$ cat src/rtl/matrix_pkg.sv
// -----------------------------------------------------------------------------
// matrix_pkg
// Shared definitions for the matrix-multiply sequencer (matrix_op_ctrl) and its
// index counter (matrix_idx_cnt).
//   STATE_W      width of the operation state code
//   ST_IDLE..    3-bit state codes seen on the state output
//   DIM_MAX      largest supported matrix dimension
//   state_t      enumerated FSM state type carrying the ST_* codes
// -----------------------------------------------------------------------------
package matrix_pkg;

  localparam int STATE_W = 3;
  localparam int DIM_MAX = 8;

  localparam logic [STATE_W-1:0] ST_IDLE  = 3'd0;
  localparam logic [STATE_W-1:0] ST_LOAD  = 3'd1;
  localparam logic [STATE_W-1:0] ST_CLEAR = 3'd2;
  localparam logic [STATE_W-1:0] ST_MAC   = 3'd3;
  localparam logic [STATE_W-1:0] ST_WRITE = 3'd4;
  localparam logic [STATE_W-1:0] ST_DONE  = 3'd5;

  typedef enum logic [STATE_W-1:0] {
    S_IDLE  = ST_IDLE,
    S_LOAD  = ST_LOAD,
    S_CLEAR = ST_CLEAR,
    S_MAC   = ST_MAC,
    S_WRITE = ST_WRITE,
    S_DONE  = ST_DONE
  } state_t;

endpackage

$ cat src/rtl/matrix_idx_cnt.sv
// -----------------------------------------------------------------------------
// matrix_idx_cnt
// Row / column / inner-product index counters for the matrix sequencer.
// All three counters wrap explicitly at DIM-1 (not at 2^IDX_W-1).
// Ports:
//   clk, reset_n        clock and asynchronous active-low reset
//   clr                 zero all three indices (priority over increments)
//   k_inc               advance k, wrapping to 0 after DIM-1
//   col_inc             advance col; on col wrap, advance row (also wrapping)
//   row_idx/col_idx/k_idx  current indices
//   k_last/col_last/row_last  index currently equals DIM-1
// -----------------------------------------------------------------------------
module matrix_idx_cnt
  import matrix_pkg::*;
#(
  parameter int DIM   = 4,
  parameter int IDX_W = 3
) (
  input  logic             clk,
  input  logic             reset_n,
  input  logic             clr,
  input  logic             k_inc,
  input  logic             col_inc,
  output logic [IDX_W-1:0] row_idx,
  output logic [IDX_W-1:0] col_idx,
  output logic [IDX_W-1:0] k_idx,
  output logic             k_last,
  output logic             col_last,
  output logic             row_last
);

  localparam logic [IDX_W-1:0] LAST = IDX_W'(DIM - 1);
  localparam logic [IDX_W-1:0] ONE  = IDX_W'(1);

  assign k_last   = (k_idx   == LAST);
  assign col_last = (col_idx == LAST);
  assign row_last = (row_idx == LAST);

  always_ff @(posedge clk or negedge reset_n) begin
    if (!reset_n) begin
      row_idx <= '0;
      col_idx <= '0;
      k_idx   <= '0;
    end else if (clr) begin
      row_idx <= '0;
      col_idx <= '0;
      k_idx   <= '0;
    end else begin
      if (k_inc) begin
        k_idx <= k_last ? '0 : k_idx + ONE;
      end
      if (col_inc) begin
        col_idx <= col_last ? '0 : col_idx + ONE;
        // Row only moves when the column wraps; after the final element it
        // wraps too, so DONE presents all indices at zero.
        if (col_last) begin
          row_idx <= row_last ? '0 : row_idx + ONE;
        end
      end
    end
  end

endmodule

$ cat src/rtl/matrix_op_ctrl.sv
// -----------------------------------------------------------------------------
// matrix_op_ctrl
// Sequencer FSM for the matrix-multiply datapath computing C = A*B over
// DIM x DIM matrices. Per element of C: CLEAR (1 cycle), MAC (DIM cycles),
// WRITE (1 cycle). One op is LOAD + DIM*DIM*(DIM+2) cycles + DONE.
// All outputs are Moore, decoded from registered state / indices.
// Optional feature: define MATRIX_OP_CTRL_PERF_EN to add cycle_cnt[15:0], a
// saturating count of busy cycles of the last op (cleared on entering LOAD,
// frozen by opclear, held in IDLE).
// Ports:
//   clk, reset_n   clock, asynchronous active-low reset
//   opstart        start request, honoured in IDLE only
//   opclear        synchronous abort to IDLE, priority over opstart
//   state          current state code (see matrix_pkg)
//   row_idx, col_idx, k_idx   C row / C column / inner-product index
//   mac_clr, mac_en, wr_en    accumulator clear / accumulate / result write
//   busy, done     not-IDLE flag, one-cycle completion pulse
//   cycle_cnt      (MATRIX_OP_CTRL_PERF_EN only) busy-cycle counter
// -----------------------------------------------------------------------------
module matrix_op_ctrl
  import matrix_pkg::*;
#(
  parameter int DIM   = 4,
  parameter int IDX_W = 3
) (
  input  logic               clk,
  input  logic               reset_n,
  input  logic               opstart,
  input  logic               opclear,
  output logic [STATE_W-1:0] state,
  output logic [IDX_W-1:0]   row_idx,
  output logic [IDX_W-1:0]   col_idx,
  output logic [IDX_W-1:0]   k_idx,
  output logic               mac_clr,
  output logic               mac_en,
  output logic               wr_en,
  output logic               busy,
  output logic               done
`ifdef MATRIX_OP_CTRL_PERF_EN
  ,
  output logic [15:0]        cycle_cnt
`endif
);

  state_t state_q;
  state_t state_d;
  logic   k_last;
  logic   col_last;
  logic   row_last;
  logic   idx_clr;
  logic   k_inc;
  logic   col_inc;

  // Next-state logic; opclear overrides everything, illegal codes recover.
  always_comb begin
    state_d = state_q;
    if (opclear) begin
      state_d = S_IDLE;
    end else begin
      case (state_q)
        S_IDLE:  if (opstart) state_d = S_LOAD;
        S_LOAD:  state_d = S_CLEAR;
        S_CLEAR: state_d = S_MAC;
        S_MAC:   if (k_last) state_d = S_WRITE;
        S_WRITE: state_d = (row_last && col_last) ? S_DONE : S_CLEAR;
        S_DONE:  state_d = S_IDLE;
        default: state_d = S_IDLE;
      endcase
    end
  end

  always_ff @(posedge clk or negedge reset_n) begin
    if (!reset_n) begin
      state_q <= S_IDLE;
    end else begin
      state_q <= state_d;
    end
  end

  // Indices are zeroed whenever the op ends (abort, illegal, DONE) and
  // while leaving LOAD so every op starts from (0,0,0).
  assign idx_clr = (state_d == S_IDLE) || (state_q == S_LOAD);
  assign k_inc   = (state_q == S_MAC);
  assign col_inc = (state_q == S_WRITE);

  matrix_idx_cnt #(
    .DIM   (DIM),
    .IDX_W (IDX_W)
  ) u_idx (
    .clk      (clk),
    .reset_n  (reset_n),
    .clr      (idx_clr),
    .k_inc    (k_inc),
    .col_inc  (col_inc),
    .row_idx  (row_idx),
    .col_idx  (col_idx),
    .k_idx    (k_idx),
    .k_last   (k_last),
    .col_last (col_last),
    .row_last (row_last)
  );

  // Moore output decode.
  assign state   = state_q;
  assign mac_clr = (state_q == S_CLEAR);
  assign mac_en  = (state_q == S_MAC);
  assign wr_en   = (state_q == S_WRITE);
  assign done    = (state_q == S_DONE);
  assign busy    = (state_q != S_IDLE);

`ifdef MATRIX_OP_CTRL_PERF_EN
  logic [15:0] cnt_q;

  always_ff @(posedge clk or negedge reset_n) begin
    if (!reset_n) begin
      cnt_q <= '0;
    end else if ((state_q == S_IDLE) && (state_d == S_LOAD)) begin
      cnt_q <= '0;
    end else if (busy && !opclear && (cnt_q != 16'hFFFF)) begin
      cnt_q <= cnt_q + 16'd1;
    end
  end

  assign cycle_cnt = cnt_q;
`endif

endmodule

$ cat config.mk
export PLATFORM = ihp-sg13g2
export DESIGN_NAME = matrix_op_ctrl
export DESIGN_NICKNAME = d
export VERILOG_FILES = /design/src/rtl/matrix_pkg.sv /design/src/rtl/matrix_idx_cnt.sv /design/src/rtl/matrix_op_ctrl.sv
export SDC_FILE = /design/constraint.sdc
export NUM_CORES = 1
export LEC_CHECK = 0
export BUFFER_PORTS_ARGS = -buffer_cell sg13g2_buf_2
export CAP_MARGIN = 10
export CORE_AREA = 24 24 87 90
export DETAILED_ROUTE_END_ITERATION = 10
export DIE_AREA = 0 0 111 114
export GPL_TIMING_DRIVEN = 1
export PLACE_DENSITY_LB_ADDON = 0.25
export SKIP_CTS_REPAIR_TIMING = 1
export SYNTH_ARGS = -nofsm -noshare
export SYNTH_HDL_FRONTEND = slang
export SYNTH_HIERARCHICAL = 1
export SYNTH_SLANG_ARGS = --single-unit
$ cat constraint.sdc
create_clock -name clk -period 0.88 [get_ports clk]
set_input_delay 0.132 -clock clk [delete_from_list [all_inputs] [get_ports clk]]
set_output_delay 0.132 -clock clk [all_outputs]
set_load 0.005 [all_outputs]
Word level (Yosys, flattened, before mapping)

Cells that the tools add are included.

Register bits after elaboration: 12
Input port bits: 4
Output and inout bits: 17
Word-level logic and storage cells: 39

Add/sub/neg operators: 3
Equality and inequality tests: 8
Mux-type cells: 15
Reduce and logical (&&, ||, !) cells: 9

Operators by type and width:

| cell                  | count |
|---|---|
| $mux W3               | 14 |
| $eq A3 B2 Y1 const B  | 5 |
| $pmux W3 S5           | 1 |
| $add A3 B1 Y3 const B | 3 |
| $eq A3 B3 Y1 const B  | 2 |
| $logic_not A3 Y1      | 2 |
| $reduce_bool A2 Y1    | 3 |
| $eq A3 B1 Y1 const B  | 1 |
| $reduce_bool A3 Y1    | 1 |
| $reduce_and A2 Y1     | 1 |
| $logic_and A1 B1 Y1   | 1 |
| $logic_or A1 B1 Y1    | 1 |

Logic depth before layout (Yosys ltp)

Depth after elaboration: 9
Depth in mapped cells: 6
Gate-level depth less buffers: 5

Modules after synthesis

Netlist, hierarchy kept.

Modules (own cells, without submodules):

| module         | instances | cells an instance | area an instance (sq um) | seq. area each (sq um) |
|---|---|---|---|---|
| matrix_idx_cnt | 1         | 44                | 767.5                    | 440.9 |
| matrix_op_ctrl | 1         | 28                | 371.9                    | 147.0 |

Least setup slack after synthesis

Ideal clock, no wire load.

Kind: reg2reg
From: register state_q[2], in the netlist state[2]
To: register u_idx.row_idx[1]
Setup time: 0.122 ns
Arrival time: 0.858 ns
Required time: 0.758 ns
Setup slack: -0.100 ns
Stages on the path, launching flop included: 6
Buffers on the path: 0
Clock period less this slack: 0.980 ns
Path through: dfrbpq_1 nor2b_2 and2_1 inv_1 nor3_2 mux2_1

Longest elaborated chain between the ends: 7
Elaborated cells between the ends (all ways): 15
Classes of those cells: eq/ne: 4; mux: 5; reduce/logical: 6

RTL lines:

| element                      | line                 | text |
|---|---|---|
| start, declared              | matrix_op_ctrl.sv:45 | `state_t state_q;` |
| start signal, assigned       | matrix_op_ctrl.sv:76 | `state_q <= state_d;` |
| $eq A3 B3 Y1 (*)             | -                    |  |
| named net wr_en              | matrix_op_ctrl.sv:36 | `output logic wr_en,` |
| $pmux W3 S5                  | matrix_op_ctrl.sv:60 | `case (state_q)` |
| $mux W3                      | matrix_op_ctrl.sv:57 | `if (opclear) begin` |
| $logic_not A3 Y1             | matrix_op_ctrl.sv:82 | `assign idx_clr = (state_d == S_IDLE) \|\| (state_q == S_LOAD);` |
| $logic_or A1 B1 Y1           | matrix_op_ctrl.sv:82 |  |
| $reduce_bool A2 Y1 (no line) | -                    |  |
| $reduce_and A2 Y1 (no line)  | -                    |  |
| end signal, assigned         | matrix_idx_cnt.sv:57 | `row_idx <= row_last ? '0 : row_idx + ONE;` |
| end, declared                | matrix_idx_cnt.sv:24 | `output logic [IDX_W-1:0] row_idx,` |

Mark *: on every way through the listed nets, which the timed path passes. The rest lies on a longest branch.
A chain may end at the register's enable or synchronous reset.

Final worst setup path

From: register state_q[1], in the netlist state[1]
To: register u_idx.row_idx[1]

Longest elaborated chain between the ends: 7
Elaborated cells between the ends (all ways): 15
Classes of those cells: eq/ne: 4; mux: 5; reduce/logical: 6

RTL lines:

| element                                    | line                 | text |
|---|---|---|
| $eq A3 B3 Y1, or another cell as far along | matrix_op_ctrl.sv:60 |  |
| $pmux W3 S5                                | matrix_op_ctrl.sv:60 |  |
| $mux W3                                    | matrix_op_ctrl.sv:57 |  |
| $logic_not A3 Y1                           | matrix_op_ctrl.sv:82 |  |
| $logic_or A1 B1 Y1 (*)                     | matrix_op_ctrl.sv:82 |  |
| named net idx_clr                          | matrix_op_ctrl.sv:50 | `logic idx_clr;` |
| $reduce_bool A2 Y1 (no line)               | -                    |  |
| $reduce_and A2 Y1 (no line)                | -                    |  |

Marks and branches as above.

==> summary.md <==
| Metric | Value |
|---|---|
| Outcome | `finished, violations left` |
| Failing checks | `negative setup slack` |
| Drt total wl | `2570 um` |
| Final period util | `1.05` |
| DP HPWL | `2080 um` |
| I/O pins | `21` |
| Syn Inst Count | `72` |
| Placed Instances | `110` |
| Largest net degree at the start of global routing | `9` |
| CTS clock-pin slew for the worst setup and hold paths | `0.07 ns` |
| Metal2 capacity usage during global routing | `0.0690` |
| CTS Sinks | `12` |
| Initial antenna violation count | `0` |
| RSZ-0062 raised after global routing | `yes` |
| Remaining DRCs | `0` |
| Synth area leaders | `dfrbpq_1, nor2_1, and2_1, nand2_1, a21oi_1` |
| Final Setup Violations | `10` |
| # port buffers | `20` |
| Max Cap Viol | `0` |
| Maximum clock frequency | `1.08 GHz` |
| Post-synthesis sequential area ratio | `0.516` |
| CTS tree | `done` |
| # diodes | `0` |
| Initial Util | `0.300` |
| Fin util | `0.420` |
| Crit path required time | `0.93 ns` |
| Syn_nets | `76` |
| Max-slew violations | `0` |
| Max-fanout violation count | `0` |
| Lkg Pwr | `0.145 uW` |
| Tmin final | `0.928 ns` |
| Share of cells above drive strength 1 | `0.388` |
| Register area | `595 um2` |
| Reg-to-reg startpoint | `state[1]` |
| First-pass GRT wire length | `3950 um` |
| Worst Tran Pin Value | `0.126 ns` |
| Syn avg cell area | `15.8 um2` |
| Worst reg2reg setup slack | `-0.05 ns` |
| Hold WC Path Type | `input pin to register` |
| Mapped cell area | `1140 um2` |
| Synth area leader | `dfrbpq_1` |
| Critical path arrival | `0.98 ns` |
| Area grow syn2layout | `40.1%` |
| Worst Path Max Fanout | `7` |
| Fillers | `247` |
| DR WL Metal3 | `1190 um` |
| Reg-to-Reg End | `u_idx/row_idx[1]` |
| Synth top area share | `0.516` |
| Worst setup path endpoint | `u_idx/row_idx[1]` |
| Antenna-violating nets left | `0` |
| WL per Instance | `22.2 um` |
| Clock Skew | `0.000736 ns` |
| Wire length on Metal2 | `1370 um` |
| Crit path from | `state[1]` |
| Cts bufs inserted | `3` |
| Routing usage on Metal4 | `0` |
| Multi-input logic area | `528 um2` |
| Peak VDD IR | `3.58 mV` |
| Final hold viol count | `0` |
| Final #Nets | `121` |
| Max clock buf depth | `2` |
| Critical setup path kind | `register to register` |
| Core Area | `3800 um2` |
| GRT Overall Usage | `0.0284` |
| Total congestion overflow | `0` |
| Synth Flop Type | `dfrbpq_1` |
| Non-filler instance count after layout | `116` |
| Top Usage Layer GRT | `Metal2` |
| Clk root buf | `buf_2` |
| Ys Warns | `4` |
| Routed wl Metal4 | `14 um` |
| Setup crit start kind | `register` |
| Final WS setup | `-0.0481 ns` |
| Clock latency on the worst-skew pair | `0.16 ns` |
| Crit. End Element | `register` |
| Power density cells | `662 nW/um2` |
| Placer Congestion | `0.516` |
| Die Ht | `114 um` |
| #FFs+latches synth | `12` |
| Normalized max-slew margin | `0.950` |
| # rows | `16` |
| Vias in the first global route | `621` |
| Die W | `111 um` |
| Metal3 usage | `0.0475` |
| Initial DRC count | `62` |
| Yosys cell types | `21` |
| Register-to-Register Path Depth | `5` |
| Die footprint | `12,700 um2` |
| DR vias/cell | `5.31` |
| CTS H-tree depth | `1` |
| Pre-Repair DR Iteration Count | `4` |
| Number of well taps | `0` |
| Routed vias | `616` |
## Yosys cell counts (2+ instances only)
| master | number |
|---|---|
| dfrbpq_1 | 12 |
| nor2_1 | 9 |
| nand2_1 | 7 |
| and2_1 | 6 |
| inv_1 | 6 |
| a21oi_1 | 5 |
| nand3_1 | 4 |
| nor2b_1 | 4 |
| a22oi_1 | 2 |
| nand3b_1 | 2 |
| nor2b_2 | 2 |
| nor3_1 | 2 |
| xnor2_1 | 2 |
| xor2_1 | 2 |
## cell type report
cell class / instances / area share
clock buffer: 4 / 0.0216
inverter: 6 / 0.0216
multi-input combinational: 53 / 0.331
sequential: 12 / 0.373
timing repair buffer: 41 / 0.253
## registers in the layout, indices dropped and copies added, names as in the netlist
name,flops
u_idx/col_idx,3
u_idx/k_idx,3
state,3
u_idx/row_idx,3
## where the power goes
part | switching (uW) | internal, uW | total (uW)
Combinational | 58.7 | 61.3 | 120
Sequential | 3.94 | 742 | 746
Clock | 111 | 81.0 | 192
Total | 173 | 884 | 1060
## placed cells by master (no fill, tap or decap), types with 2 or more instances in the layout
cell / instances
buf_8: 4
a21oi_1: 5
nor2_2: 2
nor2b_1: 3
or2_2: 2
xnor2_1: 2
nand2_1: 7
dfrbpq_2: 4
nand3b_1: 2
and2_1: 4
a22oi_1: 2
nand3_1: 4
buf_2: 26
and2_2: 2
buf_1: 15
nor3_1: 2
inv_1: 5
xor2_1: 2
nor2b_2: 3
nor2_1: 7
dfrbpq_1: 8
## metrics by stage
step                      setup slack, ns  instance area (um2)  total power [uW]  hold slack, ns  TNS (ns)
after global routing              -0.0894                 1600              1100          0.0910    -0.941
after global placement             0.0134                 1480               854           0.282         0
after CTS                         -0.0548                 1510              1040          0.0971    -0.227
after detailed placement          0.00516                 1480               856           0.279         0
after floorplan                  -0.00624                 1150               800           0.185  -0.00624
final                             -0.0481                 1600              1060          0.0969    -0.219
## worst min path at each step
stage	from	endpoint	slack (ns)	cells after the start
3_3_place_gp	opclear	state[2]	0.28	2
6_report	opclear	state[2]	0.1	2
4_1_cts	opclear	state[0]	0.1	2
5_1_grt	opclear	state[2]	0.09	2
3_5_place_dp	opclear	state[2]	0.28	2
2_1_floorplan	opclear	state[2]	0.18	1
## cell families (layout without fill, tap and decap cells)
family	Yosys count	count (layout)	synth area share
buffers and inverters	7	51	0.0350
muxes	1	1	0.0159
xor gates and xnor gates	4	4	0.0510
AOI/OAI and AO/OA	8	8	0.0668
and+or+nand+nor	40	40	0.315
DFF	12	12	0.516
## per-layer routing
metal,part of all wire,vias up
Metal5,0,-
Metal4,0.0054,0
Metal3,0.46,8
Metal2,0.53,277
Metal1,-,331
## critical path, stage by stage (launching register included)
cell and delay [ns]:
dfrbpq_2 0.21, nor2b_2 0.13, a21oi_1 0.06, or2_2 0.22, nor2b_1 0.08, mux2_1 0.11
No activity file was read; power rests on OpenSTA's default activity.
